===== config.mk =====
export PLATFORM = asap7
export DESIGN_NAME = demux_1xn_stream
export DESIGN_NICKNAME = d
export VERILOG_FILES = /design/src/rtl/demux_1xn_stream.sv
export SDC_FILE = /design/constraint.sdc
export NUM_CORES = 1
export LEC_CHECK = 0
export ABC_AREA = 0
export CAP_MARGIN = 40
export CORE_MARGIN = 1
export CORE_UTILIZATION = 56
export CORNER = TC
export DETAILED_ROUTE_END_ITERATION = 10
export DONT_BUFFER_PORTS = 1
export GPL_TIMING_DRIVEN = 0
export PLACE_DENSITY = 0.74
export SYNTH_ARGS = -nofsm -noshare
export SYNTH_HDL_FRONTEND = slang
export SYNTH_SLANG_ARGS = --single-unit

===== constraint.sdc =====
# times in ps, capacitances in fF
create_clock -name clk -period 260 [get_ports clk]
set_clock_uncertainty 15 [all_clocks]
set_input_delay 39 -clock clk [delete_from_list [all_inputs] [get_ports clk]]
set_output_delay 39 -clock clk [all_outputs]
set_load 1 [all_outputs]

===== src/rtl/demux_1xn_stream.sv =====
// demux_1xn_stream: registered 1-to-N stream demultiplexer with valid/ready flow control.
// Each output channel owns a single-entry holding register, so a stalled consumer only
// blocks beats addressed to its own channel. Supports broadcast to all channels and
// reports (and drops) beats whose select is out of range.
//
// Ports:
//   clk        clock, all state updates on the rising edge
//   rst        synchronous active-high reset
//   in_valid   producer beat valid
//   in_ready   block can accept the presented beat this cycle
//   in_data    producer beat payload
//   in_sel     destination channel index (ignored when in_bcast = 1)
//   in_bcast   send the beat to every channel
//   out_valid  per-channel beat valid, bit k = channel k
//   out_ready  per-channel consumer ready
//   out_data   channel k payload at [k*DATA_W +: DATA_W]
//   sel_err    one-cycle pulse after a beat with in_sel >= N_OUT was dropped
//
// N_OUT must not exceed 2**SEL_W.
module demux_1xn_stream #(
  parameter int unsigned DATA_W = 4,
  parameter int unsigned N_OUT  = 4,
  parameter int unsigned SEL_W  = 2
) (
  input  logic                    clk,
  input  logic                    rst,
  input  logic                    in_valid,
  output logic                    in_ready,
  input  logic [DATA_W-1:0]       in_data,
  input  logic [SEL_W-1:0]        in_sel,
  input  logic                    in_bcast,
  output logic [N_OUT-1:0]        out_valid,
  input  logic [N_OUT-1:0]        out_ready,
  output logic [N_OUT*DATA_W-1:0] out_data,
  output logic                    sel_err
);

  localparam int unsigned NSel = 2 ** SEL_W;
  localparam logic [SEL_W:0] NOutLim = (SEL_W + 1)'(N_OUT);

  logic [N_OUT-1:0]        full_q, full_d;
  logic [N_OUT*DATA_W-1:0] data_q, data_d;
  logic                    sel_err_q, sel_err_d;

  logic [N_OUT-1:0] free;
  logic [NSel-1:0]  free_pad;
  logic [N_OUT-1:0] load;
  logic             sel_ok;
  logic             accept;

  always_comb begin
    // A channel can take a beat if empty or if its current beat leaves this cycle.
    free               = ~full_q | out_ready;
    // Zero-extend so any in_sel value indexes a defined bit.
    free_pad           = '0;
    free_pad[N_OUT-1:0] = free;
    sel_ok             = ({1'b0, in_sel} < NOutLim);

    if (rst) begin
      in_ready = 1'b0;
    end else if (in_bcast) begin
      in_ready = &free;
    end else if (sel_ok) begin
      in_ready = free_pad[in_sel];
    end else begin
      // Out-of-range beats are always swallowed so the producer never deadlocks.
      in_ready = 1'b1;
    end

    accept = in_valid & in_ready;

    for (int k = 0; k < int'(N_OUT); k++) begin
      load[k] = accept & (in_bcast | (sel_ok & (in_sel == SEL_W'(k))));
    end

    // A load wins over a simultaneous drain: the slot stays full with new data.
    full_d = load | (full_q & ~out_ready);

    data_d = data_q;
    for (int k = 0; k < int'(N_OUT); k++) begin
      if (load[k]) begin
        data_d[k*DATA_W +: DATA_W] = in_data;
      end
    end

    sel_err_d = accept & ~in_bcast & ~sel_ok;
  end

  always_ff @(posedge clk) begin
    if (rst) begin
      full_q    <= '0;
      data_q    <= '0;
      sel_err_q <= 1'b0;
    end else begin
      full_q    <= full_d;
      data_q    <= data_d;
      sel_err_q <= sel_err_d;
    end
  end

  assign out_valid = full_q;
  assign out_data  = data_q;
  assign sel_err   = sel_err_q;

endmodule

==> After elaboration in Yosys (flattened, before gate mapping) <==
Cells that the tools add are included.
{ "classes": {"reduce_logical": 2, "bitwise_logic": 14, "muxes": 4, "n_lt_le_gt_ge": 1, "eq_ne": 3} }
{ "ops": {"columns": ["cell", "n"], "rows": [
  ["$not A4 Y4", 2],
  ["$or A4 B4 Y4", 2],
  ["$and A1 B1 Y1", 5],
  ["$and A4 B4 Y4", 1],
  ["$eq A2 B2 Y1 const B", 2],
  ["$or A1 B1 Y1", 4],
  ["$reduce_and A4 Y1", 1],
  ["$lt A2 B3 Y1 const B", 1],
  ["$mux W1", 3],
  ["$bmux W1 S2", 1],
  ["$eq A2 B1 Y1 const B", 1],
  ["$logic_not A2 Y1", 1]
]} }
{ "word_totals": {"wordCells": 29, "inputBits": 14, "register_bits": 20, "output_inout_bits": 22} }

==> Logic depth before layout (Yosys ltp) <==
Gate-level depths: netlist of the first run.
{ "depth": {"word_depth": 9, "mapped_depth": 6, "depth_no_buf": 5} }

==> Worst setup path before layout of the first run <==
OpenSTA, ideal clock, no wires.
{ "synth_timing": {"kind": "register to register", "startpoint": "reg full_q[1], in the netlist out_valid[1]", "endpoint": "reg data_q[12], in the netlist out_data[12]", "n_path_buf": 0, "arrival_ps": 201.7, "period_less_slack_ps": 237.0, "stages_incl_launch_ff": 6, "setup_time_ps": 20.3, "setup_slack_ps": 23.0, "required_ps": 224.7, "path_cell_list": "DFFHQNx1 OR2x2 AND4x2 AOI21x1 NAND2x1 OA211x2"} }
{ "synth_between": {"elab_chain_len": 8, "elab_cells_between_ends": 9, "cone_classes": "mux: 4; bitwise: 4; reduce/logical: 1"} }
{ "synth_lines": {"columns": ["element", "line", "rtl"], "rows": [
  ["from (decl)", "41", "logic [N_OUT-1:0] full_q, full_d;"],
  ["from (signal assigned)", "95", "full_q <= full_d;"],
  ["$not A4 Y4 *", "53", "free = ~full_q | out_ready;"],
  ["$or A4 B4 Y4 *", "53", null],
  ["$bmux W1 S2", "64", "in_ready = free_pad[in_sel];"],
  ["$mux W1 (implied by the code)", "64", null],
  ["$mux W1 *", "61", "end else if (in_bcast) begin"],
  ["$mux W1 *", "59", "if (rst) begin"],
  ["$and A1 B1 Y1 *", "70", "accept = in_valid & in_ready;"],
  ["$and A1 B1 Y1 *", "73", "load[k] = accept & (in_bcast | (sel_ok & (in_sel == SEL_W'(k))));"],
  ["to (signal assigned)", "96", "data_q <= data_d;"],
  ["to (decl)", "42", "logic [N_OUT*DATA_W-1:0] data_q, data_d;"]
]} }
Mark *: on every way between the ends. The rest lies on a longest branch, timed or not. The select of a mux whose other input is x is not followed.
A chain may end at the register's enable or synchronous reset.

==> Worst setup path after layout of the first run <==
{ "layout_timing": {"startpoint": "reg full_q[1], in the netlist out_valid[1]", "endpoint": "out in_ready"} }
{ "layout_between": {"elab_chain_len": 6, "elab_cells_between_ends": 7, "cone_classes": "mux: 4; bitwise: 2; reduce/logical: 1"} }
{ "layout_lines": {"columns": ["element", "line", "rtl"], "rows": [
  ["$not A4 Y4 *", "53", null],
  ["$or A4 B4 Y4 *", "53", null],
  ["$bmux W1 S2", "64", null],
  ["$mux W1 (implied by the code)", "64", null],
  ["$mux W1 *", "61", null],
  ["$mux W1 *", "59", null],
  ["to (decl)", "28", "output logic in_ready,"]
]} }
Marked as above.

==> summary.txt, run 1 <==
STATUS
-----------------------------------------------------------------------------------------
Status                                                                       complete, but fails checks
Failing checks                                                               setup timing

CELLS AND AREA
-----------------------------------------------------------------------------------------
Most frequent cells in the layout                                            INVx1_ASAP7_75t_R (28), DFFHQNx1_ASAP7_75t_R (20), BUFx2_ASAP7_75t_R (16), OA211x2_ASAP7_75t_R (10), OA21x2_ASAP7_75t_R (10)
Share of final-layout standard cells stronger than drive strength 1                 0.390
# fillers                                                                             140
Most frequent standard cell in the layout excluding fill and tap cells       INVx1_ASAP7_75t_R
Area added between synthesis and finish                                             19.8%
Count of antenna diodes in the layout                                                   0
Total number of nets in the final design                                              151

STA
-----------------------------------------------------------------------------------------
Max transition margin                                                               0.818
Top achievable clock speed                                                       3630 MHz
Hold violation count in the final report                                                0
Measured slew at the worst slew-check pin                                         58.4 ps
Number of endpoints failing setup at the final stage                                    1
Sum of negative setup slack                                                      -15.5 ps
Setup repair after global routing missed its margin                                   yes
Worst Slack Setup Final                                                          -15.5 ps
Min cycle time layout                                                              275 ps
Total count of max-transition violations in the final report                            0
Crit share post-route                                                                1.06

CLOCKING
-----------------------------------------------------------------------------------------
Number of CTS-inserted buffers                                                          3
Clock tree sinks                                                                       20
Maximum buffer depth of the clock tree                                                  2
Clock root buffer master                                                     BUFx2_ASAP7_75t_R
Htree depth                                                                             1
Clk pin slew, worst setup/hold paths                                                36 ps
Worst-Skew Late Latency                                                             47 ps
CTS tree                                                                            built

GRT
-----------------------------------------------------------------------------------------
Total Routing Usage GR                                                             0.0656
First-pass GRT wire length                                                         428 um
Number of global-route vias before repair                                             999
Pin count of the biggest net entering global routing                                   13
Total grt overflow                                                                      0

ROUTE
-----------------------------------------------------------------------------------------
First-pass iteration count of the detailed router                                       2
Number of nets with antenna violations after routing                                    0
Routed wire length                                                                 261 um
Avg Vias per Cell                                                                    5.88
Via count of the routed design                                                       1012
First-iteration detailed-routing DRC count                                             32
# DRC                                                                                   0
Average wire per cell in the routed design                                        1.52 um

DIE
-----------------------------------------------------------------------------------------
Die Width                                                                         7.06 um
Initial Utilization                                                                 0.587
DIE AREA                                                                         49.8 um2
Num ports                                                                              36
Die H                                                                             7.06 um
Site row count                                                                         18
Core Region                                                                      24.4 um2

CRITICAL PATH
-----------------------------------------------------------------------------------------
Slowest cell delay on critical path                                                 66 ps
Cells along the critical path                                                OR2x2, AND4x2, OA22x2, OA21x2
Reg-to-reg startpoint                                                        out_valid[1]
CP max FO                                                                               3
Data arrival time of the worst path                                                221 ps
Setup slack of the worst register-to-register path                                   5 ps
Slowest-stage cell, CP                                                       DFFHQNx1_ASAP7_75t_R
Setup Crit Path Kind                                                         flip-flop to primary output
Startpoint class of the critical path                                           flip-flop
Sort of element at the end of the critical path                              primary output
Required time of the critical path                                                 206 ps
R2R depth                                                                               6
FF-to-FF End                                                                  out_data[5]

MIN PATH
-----------------------------------------------------------------------------------------
Hold worst-path end                                                          out_valid[0]
Hold Crit Depth                                                                         2
Worst Hold Class                                                             input pin to flip-flop
Origin of the worst min-delay path                                                    rst

SYNTH
-----------------------------------------------------------------------------------------
Synthesized net count                                                                 128
Register area share after synthesis                                                 0.407
Main area contributors after synthesis                                       DFFHQNx1_ASAP7_75t_R (41%), AOI211x1_ASAP7_75t_R (9.8%), INVx1_ASAP7_75t_R (8.5%), OA211x2_ASAP7_75t_R (8.1%), OA21x2_ASAP7_75t_R (7.1%)
Proportion of netlist area held by the largest area contributor                     0.407
Synthesized netlist cell count                                                        114
Dominant cell type by area after synthesis                                   DFFHQNx1_ASAP7_75t_R
Proportion of register bits with asynchronous set or reset after synthesis              0
Mean post-synth cell area                                                       0.126 um2
Synthesized area                                                                 14.3 um2
Primary flip-flop cell chosen by synthesis mapping                           DFFHQNx1_ASAP7_75t_R
Number of distinct library cells after synthesis                                       22
Number of synthesized register bits                                                    20
Number of warning messages in the yosys log                                             1

PWR
-----------------------------------------------------------------------------------------
Leakage power summed over all cells                                               14.3 nW
Total power per unit cell area                                               10500 nW/um2
Worst voltage drop across the vdd grid                                            5.13 mV
Pwr Total                                                                          180 uW

PLACE
-----------------------------------------------------------------------------------------
Final RePlAce weighted congestion                                                   0.480
Detailed placement HPWL                                                            191 um
# port buffers                                                                          0

RUN
-----------------------------------------------------------------------------------------
Max-cap check violation count                                                           0

flip-flops by register name, indices dropped and copies added (netlist names):
name and cells:
out_valid 4, out_data 16
Yosys cell counts, types with 2 or more instances:
| library cell | number |
|---|---|
| BUFx2_ASAP7_75t_R | 2 |
| AOI211x1_ASAP7_75t_R | 8 |
| NAND2x1_ASAP7_75t_R | 9 |
| OA21x2_ASAP7_75t_R | 10 |
| AOI21x1_ASAP7_75t_R | 4 |
| NOR2x2_ASAP7_75t_R | 2 |
| AND3x1_ASAP7_75t_R | 2 |
| INVx1_ASAP7_75t_R | 28 |
| OA211x2_ASAP7_75t_R | 10 |
| OR2x2_ASAP7_75t_R | 3 |
| NOR2x1_ASAP7_75t_R | 6 |
| DFFHQNx1_ASAP7_75t_R | 20 |
critical path: cells and delay by family (launching register included):
kind	cells	cell delay, ps
DFF	1	66
and+or+nand+nor	2	63
AOI/OAI and AO/OA	2	44
what timing repair did:
item / 4_1_cts / 5_1_grt
setup buffers: 4 / 1
hold endpoints to repair: 19 / 0
resized for setup: 0 / 1
pin swaps: 6 / 2
hold buffers: 11 / 0
gates cloned: 0 / 2
endpoints found under the setup margin: 1 / 9
through the flow:
step                hold slack (ps)  std cells  area, um2   util  setup WS, ps
detailed placement             20.6        150       15.4  0.630          10.3
global route                  0.325        172       17.2  0.704         -21.5
CTS                           0.409        169       16.8  0.689         -13.0
finish                         1.10        172       17.2  0.704         -15.5
floorplan                      19.7        114       14.3      -          23.0
global placement               20.5        150       15.4  0.630          10.6
routing by layer:
metal	routed length (um)	up-vias	share of wire	GRT usage
M6	0	0	0	0
M3	115	65	0.44	0.120
M4	22	23	0.084	0.0275
M1	-	416	-	-
M7	0	-	0	0
M5	21	0	0.080	0.0367
M2	101	508	0.39	0.141
logic make-up (layout without fill, tap and decap cells):
family | after synthesis | after routing | synth area share
compound gates | 34 | 36 | 0.301
simple gates | 27 | 27 | 0.183
buf+inv | 32 | 52 | 0.106
other cells | 1 | 1 | 0.00305
flops | 20 | 20 | 0.407
report_power, final:
group / internal [mW] / switching, mW / leakage [nW]
Sequential: 0.0986 / 0.00403 / 4.46
Clock: 0.0136 / 0.0295 / 0.281
Combinational: 0.0165 / 0.0178 / 9.56
Total: 0.129 / 0.0513 / 14.3
layout make-up:
cell class,count,area [um2],area share
sequential,20,5.83,0.340
clock buffer,3,0.219,0.0127
tie,1,0.0437,0.00255
timing repair buffer,16,1.27,0.0739
inverter,29,1.28,0.0747
multi-input combinational,63,7.17,0.418
clock inverter,1,0.0729,0.00424
tap,36,1.05,0.0611
buffer,3,0.233,0.0136
how the worst max path moves through the flow:
stage,from,endpoint,slack [ps],cells after the start
4_1_cts,out_valid[3],in_ready,-13,5
3_5_place_dp,out_valid[1],out_data[13],10,5
6_report,out_valid[1],in_ready,-15,4
3_3_place_gp,out_valid[1],out_data[13],11,5
5_1_grt,out_valid[3],in_ready,-22,5
2_1_floorplan,out_valid[1],out_data[12],23,5
Power figures use the tool's default switching activity.
==> run 2, diff against run 1 <==
--- a/config.mk
+++ b/config.mk
@@ -8,3 +8,5 @@
 export ABC_AREA = 0
+export ABC_CLOCK_PERIOD_IN_PS = 260
 export CAP_MARGIN = 40
+export CORE_ASPECT_RATIO = 0.7
 export CORE_MARGIN = 1
==> constraint.sdc (replaced) <==
# times in ps, capacitances in fF
create_clock -name clk -period 260 [get_ports clk]
set_clock_uncertainty 15 [all_clocks]
set_input_delay 52 -clock clk [delete_from_list [all_inputs] [get_ports clk]]
set_output_delay 52 -clock clk [all_outputs]
set_load 1 [all_outputs]
==> run 2 against run 1 <==
Against the previous run:
- the flow still finishes with violations (setup timing)
- sequential share of layout area grew 0.65 points
- critical path depth stayed put
- sequential cell count stayed put
- routed wire length rose by 3.8%
- maximum frequency fell by 3.8%
- global-route usage is 0.21 points higher
- register-to-register slack about the same
- non-clock buffer count decreased by 2
- via count increased by 3.8%
- power rose by 1.9%
- count of clock-buffer cells in the layout grew 1
- die area increased by 0.66%
- critical path type unchanged
==> summary.txt, run 2 (same netlist as run 1, synthesis figures left out) <==
CELLS AND AREA
-------------------------------------------------------------------------------------
Max FFs per register                                                               16   unchanged
Most frequent cells in the layout                                        INVx1_ASAP7_75t_R (28), DFFHQNx1_ASAP7_75t_R (20), BUFx2_ASAP7_75t_R (15), OA211x2_ASAP7_75t_R (10), OA21x2_ASAP7_75t_R (10)   was INVx1_ASAP7_75t_R (28), DFFHQNx1_ASAP7_75t_R (20), BUFx2_ASAP7_75t_R (16), OA211x2_ASAP7_75t_R (10), OA21x2_ASAP7_75t_R (10)
# fillers                                                                         134   was 140
Total number of nets in the final design                                          149   was 151
Count of antenna diodes in the layout                                               0   unchanged
Share of final-layout standard cells stronger than drive strength 1             0.381   was 0.390
Area added between synthesis and finish                                         17.6%   was 19.8%
Most frequent standard cell in the layout excluding fill and tap cells   INVx1_ASAP7_75t_R   unchanged

CRITICAL PATH
-------------------------------------------------------------------------------------
R2R depth                                                                           6   unchanged
Slowest cell delay on critical path                                             66 ps   about the same
Startpoint class of the critical path                                       flip-flop   unchanged
Cells along the critical path                                            OR2x2, AND4x2, OA22x2, OA21x2   unchanged
FF-to-FF End                                                              out_data[1]   was out_data[5]
Data arrival time of the worst path                                            220 ps   was 221 ps
Reg-to-reg startpoint                                                    out_valid[1]   unchanged
Sort of element at the end of the critical path                          primary output   unchanged
Slowest-stage cell, CP                                                   DFFHQNx1_ASAP7_75t_R   unchanged
CP max FO                                                                           3   unchanged
Setup Crit Path Kind                                                     flip-flop to primary output   unchanged
Setup slack of the worst register-to-register path                               6 ps   was 5 ps
Required time of the critical path                                             193 ps   was 206 ps

STA
-------------------------------------------------------------------------------------
Hold Slack                                                                    4.84 ps   was 1.10 ps
Number of endpoints failing setup at the final stage                                1   unchanged
Crit share post-route                                                            1.10   was 1.06
Worst Slack Setup Final                                                      -26.5 ps   was -15.5 ps
Min cycle time layout                                                          287 ps   was 275 ps
Measured slew at the worst slew-check pin                                     58.9 ps   was 58.4 ps
Hold violation count in the final report                                            0   unchanged
Max transition margin                                                           0.816   was 0.818
Total count of max-transition violations in the final report                        0   unchanged
Top achievable clock speed                                                   3490 MHz   was 3630 MHz
Setup repair after global routing missed its margin                               yes   unchanged

CLOCKING
-------------------------------------------------------------------------------------
Clock root buffer master                                                 BUFx2_ASAP7_75t_R   unchanged
Number of resized instances in the post-cts repair step                             0   unchanged
Maximum buffer depth of the clock tree                                              2   unchanged
Htree depth                                                                         1   unchanged
Number of CTS-inserted buffers                                                      3   unchanged
Worst-Skew Late Latency                                                         47 ps   about the same
CTS tree                                                                        built   unchanged
Clk pin slew, worst setup/hold paths                                            35 ps   was 36 ps
Clock tree sinks                                                                   20   unchanged

DIE
-------------------------------------------------------------------------------------
Num ports                                                                          36   unchanged
Die H                                                                         6.23 um   was 7.06 um
Initial Utilization                                                             0.590   was 0.587
DIE AREA                                                                     50.1 um2   was 49.8 um2
Core Region                                                                  24.3 um2   was 24.4 um2
Site row count                                                                     15   was 18
Die Width                                                                     8.05 um   was 7.06 um

MIN PATH
-------------------------------------------------------------------------------------
Hold Crit Depth                                                                     3   was 2
Hold worst-path end                                                       out_data[4]   was out_valid[0]
Worst Hold Class                                                         input pin to flip-flop   unchanged
Origin of the worst min-delay path                                         in_data[0]   was rst

ROUTE
-------------------------------------------------------------------------------------
Avg Vias per Cell                                                                6.40   was 5.88
Via count of the routed design                                                   1050   was 1012
Number of nets with antenna violations after routing                                0   unchanged
Routed wl M3                                                                   108 um   was 115 um
Routed wire length                                                             271 um   was 261 um
# DRC                                                                               0   unchanged
First-iteration detailed-routing DRC count                                         30   was 32
Post-route M2 wirelength                                                       107 um   was 101 um
Average wire per cell in the routed design                                    1.65 um   was 1.52 um
M4 WL                                                                           38 um   was 22 um
First-pass iteration count of the detailed router                                   4   was 2

PWR
-------------------------------------------------------------------------------------
Total power per unit cell area                                           10900 nW/um2   was 10500 nW/um2
Leakage power summed over all cells                                           14.1 nW   was 14.3 nW
Worst voltage drop across the vdd grid                                        2.08 mV   was 5.13 mV

GRT
-------------------------------------------------------------------------------------
Number of global-route vias before repair                                         934   was 999
Total Routing Usage GR                                                         0.0677   was 0.0656
First-pass GRT wire length                                                     418 um   was 428 um
Total grt overflow                                                                  0   unchanged
Pin count of the biggest net entering global routing                               12   was 13

PLACE
-------------------------------------------------------------------------------------
Final RePlAce weighted congestion                                               0.516   was 0.480
# port buffers                                                                      0   unchanged
Detailed placement HPWL                                                        196 um   was 191 um
Minimum setup slack after placement                                           8.60 ps   was 10.3 ps

STATUS
-------------------------------------------------------------------------------------
Failing checks                                                           setup timing   unchanged
Status                                                                   complete, but fails checks   unchanged

RUN
-------------------------------------------------------------------------------------
Max-cap check violation count                                                       0   unchanged

[run 2: final cells by class]
type | count | area [um2] | share of cell area
Timing Repair Buffer | 14 | 1.08 | 0.0640
Inverter | 29 | 1.28 | 0.0761
Buffer | 3 | 0.233 | 0.0138
Sequential cell | 20 | 5.83 | 0.346
Tie cell | 1 | 0.0437 | 0.00260
Clock buffer | 4 | 0.335 | 0.0199
Tap cell | 30 | 0.875 | 0.0519
Multi-Input combinational cell | 63 | 7.17 | 0.426
[run 2: per-stage QoR]
stage	std cells	utilization	setup TNS (ps)	cell area [um2]	total power [mW]
after floorplan	114	-	0	14.3	0.132
after global routing	164	0.694	-37.7	16.9	0.189
after CTS	158	0.672	-27.4	16.3	0.182
after global placement	144	0.626	0	15.2	0.135
final	164	0.694	-26.5	16.9	0.184
after detailed placement	144	0.626	0	15.2	0.135
[run 2: critical path: cells and delay by family (launching register included)]
kind,cells,cell delay (ps)
simple gates,2,61
flops,1,66
compound gates,2,45
[run 2: worst max-delay path by stage]
stage                  from            to  cells after the start  slack, ps
2_1_floorplan  out_valid[1]  out_data[12]                      5         23
4_1_cts        out_valid[3]      in_ready                      5        -27
3_3_place_gp   out_valid[1]  out_data[13]                      5         12
6_report       out_valid[1]      in_ready                      4        -27
3_5_place_dp   out_valid[1]  out_data[12]                      5          9
5_1_grt        out_valid[3]      in_ready                      5        -35
[run 2: report_power, final]
part | switching (mW) | leakage [nW] | internal, mW | total (mW)
Clock | 0.0285 | 0.341 | 0.0189 | 0.0474
Combinational | 0.0174 | 9.26 | 0.0161 | 0.0335
Sequential | 0.00404 | 4.46 | 0.0987 | 0.103
Total | 0.0499 | 14.1 | 0.134 | 0.184
[run 2: layer usage]
| metal | GRT usage | vias to the layer above | share of wire |
|---|---|---|---|
| M2 | 0.133 | 531 | 0.39 |
| M1 | - | 412 | - |
| M6 | 0 | 0 | 0 |
| M4 | 0.0470 | 24 | 0.14 |
| M5 | 0.0315 | 0 | 0.063 |
| M3 | 0.123 | 83 | 0.40 |
| M7 | 0 | - | 0 |
[run 2: timing repair]
item                                   in CTS  in global routing
setup buffers                               3                  1
endpoints found under the hold margin       9                  3
setup endpoints to repair                   1                  6
hold buffers                                7                  3
pin swaps                                   5                  2
cloned                                      0                  2
==> run 3, diff against run 2 <==
GPL_TIMING_DRIVEN = default   (was 0)
==> run 3 against run 2 <==
Against the previous run:
- the run still ends with setup timing unresolved
- design area down 2.1%
- global-route usage increased by 0.35 points
- die area unchanged
- non-clock buffer count is 3 lower
- count of clock-buffer cells in the layout down 1
- setup slack worse by 4.4 ps
- clock power is 8.2% lower
- register-to-register slack got worse by 3 ps
- largest cell class unchanged
==> summary.txt, run 3 (same netlist as run 1, synthesis figures left out) <==
STATUS
-------------------------------------------------------------------------------------
Status                                                                   complete, but fails checks   unchanged
Failing checks                                                           setup timing   unchanged

CRITICAL PATH
-------------------------------------------------------------------------------------
Slowest-stage cell, CP                                                   DFFHQNx1_ASAP7_75t_R   unchanged
Startpoint class of the critical path                                       flip-flop   unchanged
Cell type group with the largest total delay on the critical path        compound AO/OA/AOI/OAI gates   was flip-flops
Required time of the critical path                                             193 ps   about the same
FF-to-FF End                                                              out_data[9]   was out_data[1]
R2R depth                                                                           6   unchanged
Cells along the critical path                                            OA211x2, INVx2, AND3x1, NOR2x1, OA21x2   was OR2x2, AND4x2, OA22x2, OA21x2
Sort of element at the end of the critical path                          primary output   unchanged
Setup Crit Path Kind                                                     flip-flop to primary output   unchanged
CP max FO                                                                           3   unchanged
Slowest cell delay on critical path                                             63 ps   was 66 ps
Reg-to-reg startpoint                                                    out_valid[3]   was out_valid[1]
Setup slack of the worst register-to-register path                               4 ps   was 6 ps
Combined buffer and inverter count along the critical path                          1   was 0
Data arrival time of the worst path                                            224 ps   was 220 ps

STA
-------------------------------------------------------------------------------------
Measured slew at the worst slew-check pin                                     76.9 ps   was 58.9 ps
Min cycle time layout                                                          291 ps   was 287 ps
Max transition margin                                                           0.760   was 0.816
Crit share post-route                                                            1.12   was 1.10
Total count of max-transition violations in the final report                        0   unchanged
Sum of negative setup slack                                                  -31.0 ps   was -26.5 ps
Worst Slack Setup Final                                                      -31.0 ps   was -26.5 ps
Number of endpoints failing setup at the final stage                                1   unchanged
Setup repair after global routing missed its margin                               yes   unchanged
Hold Slack                                                                    2.37 ps   was 4.84 ps
Top achievable clock speed                                                   3440 MHz   was 3490 MHz
Hold violation count in the final report                                            0   unchanged

CLOCKING
-------------------------------------------------------------------------------------
Worst-Skew Late Latency                                                         48 ps   was 47 ps
Maximum buffer depth of the clock tree                                              2   unchanged
CTS tree                                                                        built   unchanged
Number of CTS-inserted buffers                                                      3   unchanged
Clk pin slew, worst setup/hold paths                                            37 ps   was 35 ps
Clock tree sinks                                                                   20   unchanged
Clock root buffer master                                                 BUFx2_ASAP7_75t_R   unchanged
Htree depth                                                                         1   unchanged

ROUTE
-------------------------------------------------------------------------------------
Avg Vias per Cell                                                                6.09   was 6.40
Average wire per cell in the routed design                                    1.64 um   was 1.65 um
Number of nets with antenna violations after routing                                0   unchanged
First-pass iteration count of the detailed router                                   2   was 4
M4 WL                                                                           29 um   was 38 um
First-iteration detailed-routing DRC count                                          8   was 30
Routed wl M3                                                                   102 um   was 108 um
Via count of the routed design                                                    975   was 1050
# DRC                                                                               0   unchanged
Post-route M2 wirelength                                                       106 um   was 107 um
Routed wire length                                                             262 um   was 271 um

GRT
-------------------------------------------------------------------------------------
Number of global-route vias before repair                                        1030   was 934
Total grt overflow                                                                  0   unchanged
First-pass GRT wire length                                                     440 um   was 418 um
Total Routing Usage GR                                                         0.0712   was 0.0677
Pin count of the biggest net entering global routing                               13   was 12

DIE
-------------------------------------------------------------------------------------
DIE AREA                                                                     50.1 um2   unchanged
Die H                                                                         6.23 um   unchanged
Site row count                                                                     15   unchanged
Die Width                                                                     8.05 um   unchanged
Initial Utilization                                                             0.590   unchanged
Core Region                                                                  24.3 um2   unchanged
Num ports                                                                          36   unchanged

PWR
-------------------------------------------------------------------------------------
Design internal power                                                          128 uW   was 134 uW
Total net switching power                                                     50.8 uW   was 49.9 uW
Total power per unit cell area                                           10800 nW/um2   was 10900 nW/um2
Part of the total power dissipated in sequential elements                       0.574   was 0.559
Switching power as a share of total power                                       0.284   was 0.272
Leakage power summed over all cells                                           13.7 nW   was 14.1 nW
Clock power share                                                               0.243   was 0.258
Combinational fraction of design power                                          0.182   about the same
Worst voltage drop across the vdd grid                                        1.92 mV   was 2.08 mV

PLACE
-------------------------------------------------------------------------------------
# port buffers                                                                      0   unchanged
Detailed placement HPWL                                                        199 um   was 196 um
Final RePlAce weighted congestion                                               0.515   was 0.516

CELLS AND AREA
-------------------------------------------------------------------------------------
Area added between synthesis and finish                                         15.2%   was 17.6%
Most frequent cells in the layout                                        INVx1_ASAP7_75t_R (27), DFFHQNx1_ASAP7_75t_R (20), BUFx2_ASAP7_75t_R (11), OA211x2_ASAP7_75t_R (10), OA21x2_ASAP7_75t_R (10)   was INVx1_ASAP7_75t_R (28), DFFHQNx1_ASAP7_75t_R (20), BUFx2_ASAP7_75t_R (15), OA211x2_ASAP7_75t_R (10), OA21x2_ASAP7_75t_R (10)
Total number of nets in the final design                                          145   was 149
Max FFs per register                                                               16   unchanged
End-of-flow core utilization                                                    0.680   was 0.694
Count of antenna diodes in the layout                                               0   unchanged
Most frequent standard cell in the layout excluding fill and tap cells   INVx1_ASAP7_75t_R   unchanged
Share of final-layout standard cells stronger than drive strength 1             0.377   was 0.381

RUN
-------------------------------------------------------------------------------------
Max-cap check violation count                                                       0   unchanged

MIN PATH
-------------------------------------------------------------------------------------
Hold worst-path end                                                       out_data[3]   was out_data[4]
Worst Hold Class                                                         input pin to flip-flop   unchanged
Hold Crit Depth                                                                     3   unchanged
Origin of the worst min-delay path                                         in_data[3]   was in_data[0]

[run 3: cell count changes in the layout (fill, tap and decap cells not counted)]
cell                 delta
OAI21x1_ASAP7_75t_R     -1
BUFx2_ASAP7_75t_R       -4
BUFx3_ASAP7_75t_R       +1
INVx1_ASAP7_75t_R       -1
BUFx4f_ASAP7_75t_R      -1
INVx3_ASAP7_75t_R       +1
INVx2_ASAP7_75t_R       +1
[run 3: layout make-up]
type	count	area, um2
fill	131	7.77
multi-input combinational	62	7.06
sequential	20	5.83
inverter	29	1.30
timing repair buffer	14	1.11
tap	30	0.875
clock buffer	3	0.219
clock inverter	1	0.0729
tie	1	0.0437
[run 3: how the worst max path moves through the flow]
stage	from	to	depth (start not counted)
2_1_floorplan	out_valid[1]	out_data[12]	5
3_3_place_gp	out_valid[3]	out_data[12]	5
3_5_place_dp	out_valid[3]	out_data[15]	5
4_1_cts	out_valid[1]	in_ready	6
5_1_grt	out_valid[3]	in_ready	5
6_report	out_valid[3]	in_ready	5
[run 3: metrics by stage]
stage	cell area [um2]	power (mW)	worst slack, ps	cells
global placement	15.1	0.133	20.7	143
detailed placement	15.1	0.134	13.4	143
finish	16.5	0.179	-31.0	160
CTS	16.3	0.178	-31.7	158
floorplan	14.3	0.132	23.0	114
global route	16.5	0.184	-39.5	160
[run 3: power by group through the flow]
stage | Combinational, mW | Sequential, mW | Clock [mW]
2_1_floorplan | 0.0258 | 0.106 | 0
3_3_place_gp | 0.0267 | 0.107 | 0
3_5_place_dp | 0.0270 | 0.107 | 0
4_1_cts | 0.0318 | 0.103 | 0.0441
5_1_grt | 0.0345 | 0.103 | 0.0471
6_report | 0.0326 | 0.103 | 0.0435
[run 3: timing repair]
action	4_1_cts	5_1_grt
resized for setup	0	1
setup buffers	3	1
pin swaps	7	7
endpoints found under the hold margin	20	0
gates cloned	0	1
hold buffers	8	0
setup endpoints to repair	1	5
[run 3: tightest hold or removal path: cells and delay by family]
family | cells | cell delay (ps)
compound gates | 2 | 27
buf+inv | 1 | 6
[run 3: routing by layer]
layer  part of all wire  global-route usage  vias up
M7                    0                   0        -
M6                    0                   0        0
M5                0.092              0.0477        0
M4                 0.11              0.0405       26
M3                 0.39               0.126       66
M2                 0.40               0.140      481
M1                    -                   -      402
